## src/rtl/filter_seq_ctrl.sv

```systemverilog
// Stimulus sequencer for the emulated analog filter: plays a table of levels on v_in,
// holds each for a programmed count, captures v_out and offers it over valid/ready.
module filter_seq_ctrl #(
    parameter int WIDTH     = 18,
    parameter int DEPTH     = 8,
    parameter int CNT_WIDTH = 16,
    localparam int AW       = $clog2(DEPTH)
) (
    input  logic                 emu_clk,
    input  logic                 emu_rst_n,
    input  logic                 cfg_we,
    input  logic [AW-1:0]        cfg_addr,
    input  logic [WIDTH-1:0]     cfg_level,
    input  logic [CNT_WIDTH-1:0] cfg_hold,
    input  logic [AW:0]          cfg_num,
    input  logic                 start,
    input  logic                 abort,
    output logic [WIDTH-1:0]     v_in,
    input  logic [WIDTH-1:0]     v_out,
    output logic                 sample_valid,
    input  logic                 sample_ready,
    output logic [WIDTH-1:0]     sample_data,
    output logic [AW-1:0]        sample_idx,
    output logic                 busy,
    output logic                 done
);

    localparam logic [2:0] S_IDLE   = 3'd0;
    localparam logic [2:0] S_LOAD   = 3'd1;
    localparam logic [2:0] S_HOLD   = 3'd2;
    localparam logic [2:0] S_SAMPLE = 3'd3;
    localparam logic [2:0] S_DONE   = 3'd4;

    logic [WIDTH-1:0]     level_mem [DEPTH];
    logic [CNT_WIDTH-1:0] hold_mem  [DEPTH];

    logic [2:0]           state_reg;
    logic [CNT_WIDTH-1:0] cnt_reg;
    logic [AW-1:0]        idx_reg;
    logic [AW:0]          num_reg;
    logic [WIDTH-1:0]     v_in_reg;
    logic [WIDTH-1:0]     sample_data_reg;
    logic [AW-1:0]        sample_idx_reg;

    logic [AW:0]          num_clamped;
    logic [CNT_WIDTH-1:0] hold_eff;
    logic                 last_entry;

    // Table is plain storage with no reset so a host-loaded program survives emulator resets.
    always_ff @(posedge emu_clk) begin
        if (cfg_we && !busy) begin
            level_mem[cfg_addr] <= cfg_level;
            hold_mem[cfg_addr]  <= cfg_hold;
        end
    end

    assign num_clamped = (cfg_num > (AW+1)'(DEPTH)) ? (AW+1)'(DEPTH) : cfg_num;
    assign hold_eff    = (hold_mem[idx_reg] == '0) ? CNT_WIDTH'(1) : hold_mem[idx_reg];
    assign last_entry  = ({1'b0, idx_reg} == (num_reg - (AW+1)'(1)));

    always_ff @(posedge emu_clk or negedge emu_rst_n) begin
        if (!emu_rst_n) begin
            state_reg       <= S_IDLE;
            cnt_reg         <= '0;
            idx_reg         <= '0;
            num_reg         <= '0;
            v_in_reg        <= '0;
            sample_data_reg <= '0;
            sample_idx_reg  <= '0;
        end else begin
            case (state_reg)
                S_IDLE: begin
                    if (start) begin
                        if (cfg_num != '0) begin
                            num_reg   <= num_clamped;
                            idx_reg   <= '0;
                            state_reg <= S_LOAD;
                        end else begin
                            state_reg <= S_DONE;
                        end
                    end
                end
                S_LOAD: begin
                    if (abort) begin
                        state_reg <= S_DONE;
                    end else begin
                        v_in_reg  <= level_mem[idx_reg];
                        cnt_reg   <= hold_eff;
                        state_reg <= S_HOLD;
                    end
                end
                S_HOLD: begin
                    // Capture on the last hold cycle so v_out reflects exactly H cycles of drive.
                    if (abort) begin
                        state_reg <= S_DONE;
                    end else if (cnt_reg == CNT_WIDTH'(1)) begin
                        sample_data_reg <= v_out;
                        sample_idx_reg  <= idx_reg;
                        state_reg       <= S_SAMPLE;
                    end else begin
                        cnt_reg <= cnt_reg - CNT_WIDTH'(1);
                    end
                end
                S_SAMPLE: begin
                    if (abort) begin
                        state_reg <= S_DONE;
                    end else if (sample_ready) begin
                        if (last_entry) begin
                            state_reg <= S_DONE;
                        end else begin
                            idx_reg   <= idx_reg + AW'(1);
                            state_reg <= S_LOAD;
                        end
                    end
                end
                S_DONE:  state_reg <= S_IDLE;
                default: state_reg <= S_IDLE;
            endcase
        end
    end

    assign v_in         = v_in_reg;
    assign sample_data  = sample_data_reg;
    assign sample_idx   = sample_idx_reg;
    assign sample_valid = (state_reg == S_SAMPLE);
    assign busy         = (state_reg != S_IDLE);
    assign done         = (state_reg == S_DONE);

endmodule

```

## config.mk

```make
export PLATFORM = asap7
export DESIGN_NAME = filter_seq_ctrl
export DESIGN_NICKNAME = d
export VERILOG_FILES = /design/src/rtl/filter_seq_ctrl.sv
export SDC_FILE = /design/constraint.sdc
export NUM_CORES = 1
export LEC_CHECK = 0
export BUFFER_PORTS_ARGS = -buffer_cell BUFx2_ASAP7_75t_R
export CORE_UTILIZATION = 35
export CORNER = TC
export CTS_BUF_LIST = BUFx8_ASAP7_75t_R
export CTS_CLUSTER_SIZE = 20
export DETAILED_ROUTE_END_ITERATION = 10
export PLACE_DENSITY = 0.58
export SYNTH_ARGS = -nofsm -noshare
export SYNTH_HDL_FRONTEND = slang
export SYNTH_SLANG_ARGS = --single-unit
```

## constraint.sdc

```tcl
# times in ps, capacitances in fF
create_clock -name emu_clk -period 290 [get_ports emu_clk]
set_input_delay 14.5 -clock emu_clk [delete_from_list [all_inputs] [get_ports emu_clk]]
set_output_delay 14.5 -clock emu_clk [all_outputs]
set_load 1 [all_outputs]
```

# == Word-level counts from Yosys, hierarchy flattened ==
# Memories as Yosys holds them, arrays and structs flattened. A register that Yosys moved wholly into a read port is not among the register bits.
# Index checks and enable logic that the tools add are counted.
# totals
ram_bits,272
output_inout_bits,42
latch_bits,0
rom_bits,0
mem_count,2
elab_cells,67
input_bits,65
regBits,47
# mem_list
memory,depth,width,rd,rd_clocked_by_memory_dff,wr,line_no,rtl
level_mem,8,18,1,1,1,34,logic [WIDTH-1:0] level_mem [DEPTH];
hold_mem,8,16,1,0,1,35,logic [CNT_WIDTH-1:0] hold_mem [DEPTH];
# classes
mul,0
muxes,23
order_cmp,1
shifts,0
n_eq_ne,16
addsub,3
div,0
reduce_logical,15
bitwise,1
# op_table
op,n
16-bit two-way mux,4
3-bit two-way mux,13
16-bit case mux with 2 select lines,1
16-bit by 1-bit == test with 1-bit output (second input constant),1
16-bit logical NOT,1
16-bit by 1-bit subtractor with 16-bit output (second input constant),1
2-bit inequality test (second input constant),7
3-bit case mux with 4 select lines,1
3-bit AND reduction,3
3-bit by 2-bit == test with 1-bit output (second input constant),2
3-bit case mux with 2 select lines,1
6-bit AND reduction,1
3-bit by 4-bit == test with 1-bit output,1
4-bit > comparator (second input constant),1
4-bit two-way mux,1
4-bit AND reduction,1
2-bit nonzero test,2
4-bit nonzero test,1
4-bit by 1-bit subtractor with 4-bit output (second input constant),1
3-bit by 1-bit adder with 3-bit output (second input constant),1
3-bit by 1-bit == test with 1-bit output (second input constant),1
3-bit == test (second input constant),1
3-bit logical NOT,1
3-bit by 2-bit inequality test with 1-bit output (second input constant),1
8 further kinds,10

# == Longest topological paths before layout ==
# Gate-level depths: netlist of the first run.
# logic_depth
depth_word,6
ltp_mapped,10
ltp_nobuf,8

# == Worst setup path before layout of the first run ==
# OpenSTA, ideal clock, no wires.
# synth_path
path_kind,register to register
startpoint,register idx_reg[0]
endpoint,register cnt_reg[0]
setup_slack_ps,-40.1
stages_incl_launch_ff,10
required_ps,270.2
t_arrival_ps,310.4
setup_ps,19.8
path_buffers,2
cell_sequence,DFFASRHQNx1 > BUFx6f > BUFx4f > NAND2x1 > OA22x2 > AND3x1 > AND4x1 > AND5x1 > AO21x1 > OA211x2
# synth_via
elab_chain_len,5
# synth_lines
element,line_no,rtl
"start, declared",39,logic [AW-1:0] idx_reg;
"start signal, assigned",111,idx_reg <= idx_reg + AW'(1);
memory read 8 x 16 bit *,n/a,
16-bit logical NOT,58,assign hold_eff = (hold_mem[idx_reg] == '0) ? CNT_WIDTH'(1) : hold_mem[idx_reg];
16-bit two-way mux *,58,
16-bit two-way mux *,84,if (abort) begin
16-bit case mux with 2 select lines *,71,case (state_reg)
"end signal, assigned",88,cnt_reg <= hold_eff;
"end signal, assigned",101,cnt_reg <= cnt_reg - CNT_WIDTH'(1);
"end, declared",38,logic [CNT_WIDTH-1:0] cnt_reg;
# Mark *: on every way between the ends. The rest lies on a longest branch, timed or not. The select of a mux whose other input is x is not followed.
# A chain may end at the register's enable or synchronous reset.

# == Worst setup path after layout of the first run ==
# Same ends and word-level chain as after synthesis.

==> flow_summary.ini, run 1 <==
[finish]
fillCellCount = 3106
final_area_um2 = 282
largest_reg_flops = 144
register_area_um2 = 104
max_flop_register = level_mem
multiInputGateArea_um2 = 109
utilization_pct = 43.7
final_net_count = 2268
diodes = 0
final_cell_mix = AO21x1, BUFx2, NOR2x1
layout_commonest_cell = AO21x1
area_growth_pct = 24.0
reg_top3 = level_mem (144), hold_mem (128)
layout-drive-gt1-share_pct = 36.0

[timing]
rsz0062_at_grt = true
post-route-period-util_pct = 115
setup_viol = 35
timing.final.ws_setup_ps = -44.9
worstMarginPinSlew_ps = 173
hold_violations = 0
timing.hold.ws_ps = 6.82
skew_ps = 6.15
max_freq_ghz = 2.99
min_period_ps = 335
drv_slew = 0
slew_headroom_pct = 46.0

[run]
max-cap-violations = 0

[yosys]
synth_top_area_share_pct = 34.8
synth_area_um2 = 228
syn_area_per_cell_um2 = 0.130
synth_top_area_cell = DFFHQNx1
ys_seq_area_share_pct = 45.7
synth_area_leaders = DFFHQNx1, AO21x1, DFFASRHQNx1, NOR2x1, OA211x2
synthCells = 1748
synth.distinct_cells = 36
yosysWarnings = 1
synth-seq-cells = 337

[critical_path]
max_stage_delay_ps = 62
critPathCaptureType = flip-flop
critPathLaunchType = flip-flop
ff2ff_setup_slack_ps = -45
cp_slowest_cell = DFFASRHQNx1
crit_required_ps = 366
path_cells = BUFx3 > BUFx12f > BUFx12f > AND2x2 > AO21x1 > OR2x2 > OA211x2 > AND5x1 > AO21x1 > OA211x2
reg2reg_depth = 10
worstPathArrival_ps = 411
timing.rr.start = idx_reg[0]$_DFFE_PN0P_
cp.buffers_inverters = 3
path_max_fanout = 13
r2r_end = cnt_reg[0]$_DFFE_PN0P_
critical_path_class = flip-flop to flip-flop
critical-path-top-delay-family = compound AO/OA/AOI/OAI gates

[worst_hold_path]
min_path_type = primary input to flip-flop
min_from = abort
hold_end = state_reg[2]$_DFFE_PN0P_
hold_depth = 4

[global_route]
grt_pass1_wl_um = 7980
grt_pass1_vias = 15200
grt_start_max_net_pins = 49
gr-total-overflow = 0
gr-usage-all-layers_pct = 8.05

[route]
wl_per_cell_um = 2.09
drc = 0
vias = 16600
drt_wl_total_um = 5160
antenna_left = 0
vias_per_cell = 6.73
first_pass_iters = 4
dr.first_iter.drc_count = 443

[placement]
portBuffers = 106
hpwl_um = 3320
placed_cell_area_um2 = 250
pre_cts_slack_ps = -55.8
place_congestion = 0.557

[clock_network]
cts.sinks = 337
clk_latency_ps = 86
cts_tree = built
cts_root_buffer = BUFx8
clk_path_buf_depth = 3
cts.clk_slew.worst_paths_ps = 15
cts.htree.levels = 2
numCtsBuffers = 42

[die]
dieArea_um2 = 756
rows = 94
coreArea_um2 = 646
ios = 107
die_y_um = 27.5
die_w_um = 27.5
initial_core_util_pct = 35.3

[pwr]
swShare_pct = 32.3
power.leakage_nw = 238
power.switching_mw = 2.51
power_frac_clock_pct = 13.9
ir_worst_vdd_uv = 6760
seqPwrFrac_pct = 40.2
power_mw = 7.77
internal_power_mw = 5.26
power_frac_comb_pct = 45.8
power.density_mw_per_mm2 = 27500

[run_status]
violations = negative setup slack
status = complete, but fails checks
==> kinds of logic (layout without fill, tap and decap cells) <==
logic type	count (synthesis)	count (layout)	share of synthesized area, %
other cells	1	65	0.0192
compound gates	566	566	24.6
simple gates	564	564	21.9
buf+inv	278	697	7.71
flops	337	337	45.7
xor+xnor	2	2	0.141
==> timing repair <==
item	CTS	global route
pin swaps	21	9
setup endpoints to repair	118	107
resized for setup	44	46
hold endpoints to repair	342	1
cloned	5	3
setup buffers	10	10
hold buffers	211	1
==> final cells by class <==
type / count / share of cell area (%)
Clock buffer: 48 / 2.98
Clock inverter: 24 / 0.475
Inverter: 150 / 2.40
Multi-Input combinational cell: 1132 / 38.7
Sequential cell: 337 / 36.8
Tap cell: 236 / 2.44
Tie cell: 65 / 1.01
Timing Repair Buffer: 475 / 15.1
==> how the worst max path moves through the flow <==
stage	start	endpoint	slack, ps	cells after the start
floorplan	idx_reg[0]$_DFFE_PN0P_	cnt_reg[0]$_DFFE_PN0P_	-31	9
finish	idx_reg[0]$_DFFE_PN0P_	cnt_reg[0]$_DFFE_PN0P_	-45	10
global placement	idx_reg[0]$_DFFE_PN0P_	cnt_reg[0]$_DFFE_PN0P_	-52	9
global route	idx_reg[0]$_DFFE_PN0P_	v_in[10]$_DFFE_PN0P_	-53	9
CTS	idx_reg[1]$_DFFE_PN0P_	cnt_reg[0]$_DFFE_PN0P_	-42	10
detailed placement	idx_reg[0]$_DFFE_PN0P_	cnt_reg[0]$_DFFE_PN0P_	-56	9
==> stage by stage <==
stage                     TNS (ps)  std cells
after detailed placement     -1054       2157
after global routing         -1062       2467
after floorplan               -142       1812
after CTS                     -469       2454
after global placement        -912       2157
final                         -706       2467
==> power groups by stage <==
| stage | Sequential, mW | Clock, mW | Combinational [mW] |
|---|---|---|---|
| floorplan | 3.11 | 0 | 2.88 |
| global placement | 3.16 | 0 | 3.30 |
| detailed placement | 3.16 | 0 | 3.32 |
| CTS | 3.13 | 1.10 | 3.51 |
| global route | 3.17 | 1.15 | 3.74 |
| finish | 3.13 | 1.08 | 3.56 |
==> worst reg2reg max path, delay by kind of cell (launching register included) <==
| family | cells | stage delay [ps] |
|---|---|---|
| buffers and inverters | 3 | 79 |
| AND/OR/NAND/NOR | 3 | 73 |
| AO/OA/AOI/OAI | 4 | 114 |
| flip-flops | 1 | 62 |
==> routing by layer <==
metal / up-vias / GRT usage [%] / share of wire (%) / wire (um)
M3: 722 / 16.0 / 48 / 2470
M4: 138 / 1.45 / 6.7 / 345
M6: 0 / 0 / 0 / 0
M1: 6649 / - / - / -
M2: 9088 / 20.0 / 43 / 2200
M5: 0 / 1.82 / 2.8 / 146
M7: - / 0 / 0 / 0
==> synthesized netlist by cell type (all sizes together) <==
cell type,n
BUF,128
OAI22,6
DFFHQN,272
AOI21,41
OR4,3
OR3,51
AO221,2
NAND2,110
INV,150
AOI22,6
OR5,1
XNOR2,2
OA211,91
AO21,357
TIEHI,1
AND2,66
AO22,3
AO32,5
OAI21,10
OA21,33
AND3,32
OA22,12
NAND3,2
NOR2,274
DFFASRHQN,65
AND5,2
AND4,8
OR2,15
Note: power is estimated with default switching activity, not from simulation.
==> inputs of run 2 (changes only) <==
CORE_UTILIZATION = 57   (was 35)
PLACE_DENSITY = 0.83   (was 0.58)
==> run 2 against run 1 <==
  * The run still ends with negative setup slack unresolved
  * Count of clock-buffer cells in the layout grew 8
  * Die area shrank 36%
  * First-iteration DRC count shrank 0.23%
  * Cell count shrank 4.5%
  * Flip-flop and latch count is the same
  * Clock power grew 6%
  * Critical endpoint unchanged
  * Largest cell class unchanged
  * Largest power group unchanged
==> flow_summary.ini, run 2 (synthesis results as in run 1) <==
[worst_hold_path]
min_from = v_out[10]
hold_end = sample_data[10]$_DFFE_PN0P_
hold_depth = 5
min_path_type = primary input to flip-flop

[finish]
layout_commonest_cell = AO21x1
area_growth_pct = 26.3
final_cell_mix = AO21x1, BUFx2, DFFHQNx1
reg_top3 = level_mem (144), hold_mem (128)
layout-drive-gt1-share_pct = 37.7
max_flop_register = level_mem
instances_no_fill = 2355
diodes = 0
final_net_count = 2248
largest_reg_flops = 144

[route]
drc = 0
antenna_left = 0
vias_per_cell = 7.51
wl_per_cell_um = 2.40
dr.first_iter.drc_count = 442
vias = 17700
drt_wl_total_um = 5660
first_pass_iters = 4

[timing]
setup_viol = 101
hold_violations = 0
timing.hold.ws_ps = 5.17
drv_slew = 0
post-route-period-util_pct = 118
timing.final.ws_setup_ps = -51.6
skew_ps = 6.35
rsz0062_at_grt = true
worstMarginPinSlew_ps = 111
finalSetupTns_ps = -1452
min_period_ps = 342
max_freq_ghz = 2.93
slew_headroom_pct = 65.3

[critical_path]
worstPathArrival_ps = 405
path_max_fanout = 7
critPathLaunchType = flip-flop
reg2reg_depth = 10
cp.buffers_inverters = 2
ff2ff_setup_slack_ps = -52
r2r_end = cnt_reg[0]$_DFFE_PN0P_
max_stage_delay_ps = 68
critPathCaptureType = flip-flop
critical_path_class = flip-flop to flip-flop
path_cells = BUFx6f > BUFx12f > AND2x2 > AO21x1 > OA22x2 > OA211x2 > AND4x1 > AND4x1 > AO21x1 > OA211x2
cp_slowest_cell = DFFASRHQNx1
critical-path-top-delay-family = compound AO/OA/AOI/OAI gates
timing.rr.start = idx_reg[0]$_DFFE_PN0P_
crit_required_ps = 354

[clock_network]
cts_root_buffer = BUFx8
cts_tree = built
clk_latency_ps = 84
cts.sinks = 337
clk_path_buf_depth = 3
cts.htree.levels = 2
cts.clk_slew.worst_paths_ps = 16
numCtsBuffers = 39

[die]
initial_core_util_pct = 58.0
coreArea_um2 = 393
die_w_um = 22.0
die_y_um = 22.0
dieArea_um2 = 483
ios = 107
rows = 73

[placement]
portBuffers = 106
placed_cells = 2034
pre_cts_slack_ps = -64.5
hpwl_um = 2920
place_congestion = 0.575

[pwr]
internal_power_mw = 5.52
power.leakage_nw = 255
power_frac_clock_pct = 14.0
ir_worst_vdd_uv = 9220
power.switching_mw = 2.68
power_mw = 8.20
power_frac_comb_pct = 47.4
swShare_pct = 32.7
seqPwrFrac_pct = 38.6
power.density_mw_per_mm2 = 28500

[global_route]
use_m4_pct = 2.85
grt_busiest_layer = M2
m3_usage_pct = 24.4
gr-total-overflow = 0
m2_usage_pct = 29.9
grt_start_max_net_pins = 55
gr-usage-all-layers_pct = 12.2
grt_pass1_vias = 15400
grt_pass1_wl_um = 7760

[run_status]
violations = negative setup slack
status = complete, but fails checks

[run]
max-cap-violations = 0
-- run 2: what timing repair did --
| item | CTS | global route |
|---|---|---|
| setup buffers | 11 | 22 |
| gates cloned | 8 | 28 |
| pin swaps | 1 | 107 |
| hold buffers | 187 | 1 |
| resized for setup | 39 | 177 |
| endpoints found under the hold margin | 365 | 1 |
| setup endpoints to repair | 156 | 228 |
-- run 2: worst max-delay path by stage --
stage,slack [ps],startpoint,cells after the start,end
6_report,-52,idx_reg[0]$_DFFE_PN0P_,10,cnt_reg[0]$_DFFE_PN0P_
5_1_grt,-58,idx_reg[0]$_DFFE_PN0P_,10,cnt_reg[0]$_DFFE_PN0P_
4_1_cts,-44,idx_reg[1]$_DFFE_PN0P_,10,cnt_reg[0]$_DFFE_PN0P_
3_5_place_dp,-65,idx_reg[0]$_DFFE_PN0P_,8,cnt_reg[0]$_DFFE_PN0P_
3_3_place_gp,-60,idx_reg[0]$_DFFE_PN0P_,8,cnt_reg[0]$_DFFE_PN0P_
2_1_floorplan,-31,idx_reg[0]$_DFFE_PN0P_,9,cnt_reg[0]$_DFFE_PN0P_
-- run 2: power by group through the flow --
stage | Combinational [mW] | Clock, mW | Sequential [mW]
finish | 3.89 | 1.15 | 3.17
global route | 4.02 | 1.19 | 3.20
CTS | 3.47 | 1.14 | 3.11
detailed placement | 3.30 | 0 | 3.15
global placement | 3.26 | 0 | 3.14
floorplan | 2.88 | 0 | 3.11
-- run 2: final cells by class --
class | instances | area (um^2)
multi-input combinational | 1132 | 112
fill | 1546 | 105
sequential | 337 | 104
timing repair buffer | 457 | 46.8
clock buffer | 56 | 9.80
inverter | 150 | 6.82
tap | 146 | 4.26
tie | 65 | 2.84
clock inverter | 11 | 0.642
timing repair inverter | 1 | 0.0875
-- run 2: tightest hold or removal path, stage by stage --
cell	delay, ps
BUFx2	15
BUFx2	17
BUFx2	17
BUFx2	17
OA21x2	23
-- run 2: per-stage QoR --
step	cell area [um^2]	util [%]
2_1_floorplan	233	-
3_5_place_dp	244	62.0
6_report	287	73.2
5_1_grt	287	73.2
3_3_place_gp	244	62.0
4_1_cts	271	69.0
-- run 2: routing by layer --
layer | wire [um] | share of wire (%)
M2 | 1840 | 33
M3 | 2790 | 49
M4 | 899 | 16
M5 | 124 | 2.2
M6 | 0 | 0
M7 | 0 | 0
==> inputs of run 3 (changes only) <==
CORE_UTILIZATION = 67   (was 57)
MAX_ROUTING_LAYER = M5   (was not set)
PLACE_DENSITY = 0.92   (was 0.83)
clock period = 413 ps   (was 290 ps; I/O delays follow)
==> run 3 against run 2 <==
  * Flip-flop and latch count unchanged
  * Critical path depth shrank 3
  * Utilization grew 3.3 points
  * Routed wire length decreased by 19%
  * The run ends with max-slew violations, negative setup slack unresolved
  * Clock power fell by 36%
  * Global-route usage is 5.2 points higher
  * Combinational power fell by 44%
==> flow_summary.ini, run 3 (synthesis results as in run 1) <==
[route]
drt_wl_total_um = 4600
wl_per_cell_um = 2.13
vias = 16100
drc = 0
vias_per_cell = 7.43
first_pass_iters = 4
antenna_left = 0
dr.first_iter.drc_count = 466

[die]
rows = 67
coreArea_um2 = 332
die_y_um = 20.4
initial_core_util_pct = 68.5
ios = 107
die_w_um = 20.4
dieArea_um2 = 417

[critical_path]
worstPathArrival_ps = 524
critical_path_class = flip-flop to flip-flop
path_depth = 7
path_cells = BUFx6f > BUFx10 > NAND2x1 > OA211x2 > OR3x1 > AOI21x1 > AOI21x1
path_max_fanout = 136
crit_required_ps = 471
critPathCaptureType = flip-flop
critical-path-top-delay-family = buffers and inverters
reg2reg_depth = 7
cp.buffers_inverters = 2
cp_slowest_cell = DFFASRHQNx1
critPathLaunchType = flip-flop
max_stage_delay_ps = 74
crit_top_cell = AOI21x1

[placement]
portBuffers = 106
pre_cts_slack_ps = 35.4
hpwl_um = 2620
place_congestion = 0.644

[timing]
slew_headroom_pct = -24.9
drv_slew = 82
min_period_ps = 466
worstMarginPinSlew_ps = 400
setup_viol = 12
max_freq_ghz = 2.15
timing.final.ws_setup_ps = -53.0
hold_violations = 0
post-route-period-util_pct = 113
timing.hold.ws_ps = 4.56
skew_ps = 6.43

[pwr]
power.leakage_nw = 194
ir_worst_vdd_uv = 6520
power.density_mw_per_mm2 = 20200

[global_route]
gr-usage-all-layers_pct = 17.4
gr-total-overflow = 0
grt_pass1_vias = 14900
grt_start_max_net_pins = 137
grt_pass1_wl_um = 7360

[clock_network]
cts.htree.levels = 2
cts_root_buffer = BUFx8
numCtsBuffers = 38
post-cts-setup-buffer-count = 0
cts.clk_slew.worst_paths_ps = 16
clk_latency_ps = 83
cts.sinks = 337
clk_path_buf_depth = 3
cts_tree = built

[run_status]
status = complete, but fails checks
violations = max-slew violations, negative setup slack

[finish]
largest_reg_flops = 144
final_net_count = 2063
area_growth_pct = 11.7
fillCellCount = 1405
max_flop_register = level_mem
reg_top3 = level_mem (144), hold_mem (128)
layout-drive-gt1-share_pct = 27.3
diodes = 0
layout_commonest_cell = AO21x1
final_cell_mix = AO21x1, NOR2x1, DFFHQNx1

[worst_hold_path]
hold_depth = 4
min_path_type = primary input to flip-flop

[run]
max-cap-violations = 0
==> run 3: final timing paths <==
path	startpoint	end	slack, ps
worst min register to register	cnt_reg[12]$_DFFE_PN0P_	cnt_reg[12]$_DFFE_PN0P_	57
worst min-delay path	cfg_level[3]	level_mem[1][3]$_DFFE_PP_	5
min in group asynchronous	emu_rst_n	cnt_reg[3]$_DFFE_PN0P_	14
worst max-delay path	idx_reg[0]$_DFFE_PN0P_	v_in[2]$_DFFE_PN0P_	-53
worst max register to register	idx_reg[0]$_DFFE_PN0P_	v_in[2]$_DFFE_PN0P_	-53
max in group asynchronous	emu_rst_n	sample_data[14]$_DFFE_PN0P_	316
==> run 3: final cells by class <==
| type | count | area (um^2) | area share, % |
|---|---|---|---|
| Sequential cell | 337 | 104 | 40.9 |
| Tie cell | 65 | 2.84 | 1.12 |
| Multi-Input combinational cell | 1132 | 106 | 41.8 |
| Timing Repair Buffer | 274 | 21.2 | 8.35 |
| Inverter | 150 | 6.68 | 2.63 |
| Clock inverter | 20 | 1.01 | 0.396 |
| Clock buffer | 48 | 8.40 | 3.30 |
| Tap cell | 134 | 3.91 | 1.54 |
==> run 3: layer usage <==
layer	wire, um	up-vias	GRT usage (%)
M7	0	-	-
M6	0	0	-
M5	103	0	2.38
M4	666	113	2.85
M3	2260	1164	27.3
M2	1570	8539	32.4
M1	-	6240	-
==> run 3: stage by stage <==
step	cell area (um^2)	power (mW)	utilization, %	cells	TNS (ps)
floorplan	230	4.14	-	1812	0
global placement	234	4.30	70.5	1950	0
detailed placement	234	4.34	70.5	1950	0
CTS	254	5.09	76.5	2160	0
global route	254	5.27	76.5	2160	-36.7
finish	254	5.13	76.5	2160	-417
==> run 3: worst min-delay path, delay by kind of cell <==
family / cells / cell delay [ps]
AO/OA/AOI/OAI: 1 / 23
buffers and inverters: 3 / 56
==> run 3: power breakdown <==
| group | switching [mW] | internal (mW) |
|---|---|---|
| Clock | 0.334 | 0.402 |
| Sequential | 0.389 | 1.82 |
| Combinational | 0.950 | 1.23 |
==> run 3: timing repair <==
action                     4_1_cts  5_1_grt
resized for setup                0        3
hold endpoints to repair       335        0
setup endpoints to repair        0        6
hold buffers                   142        0
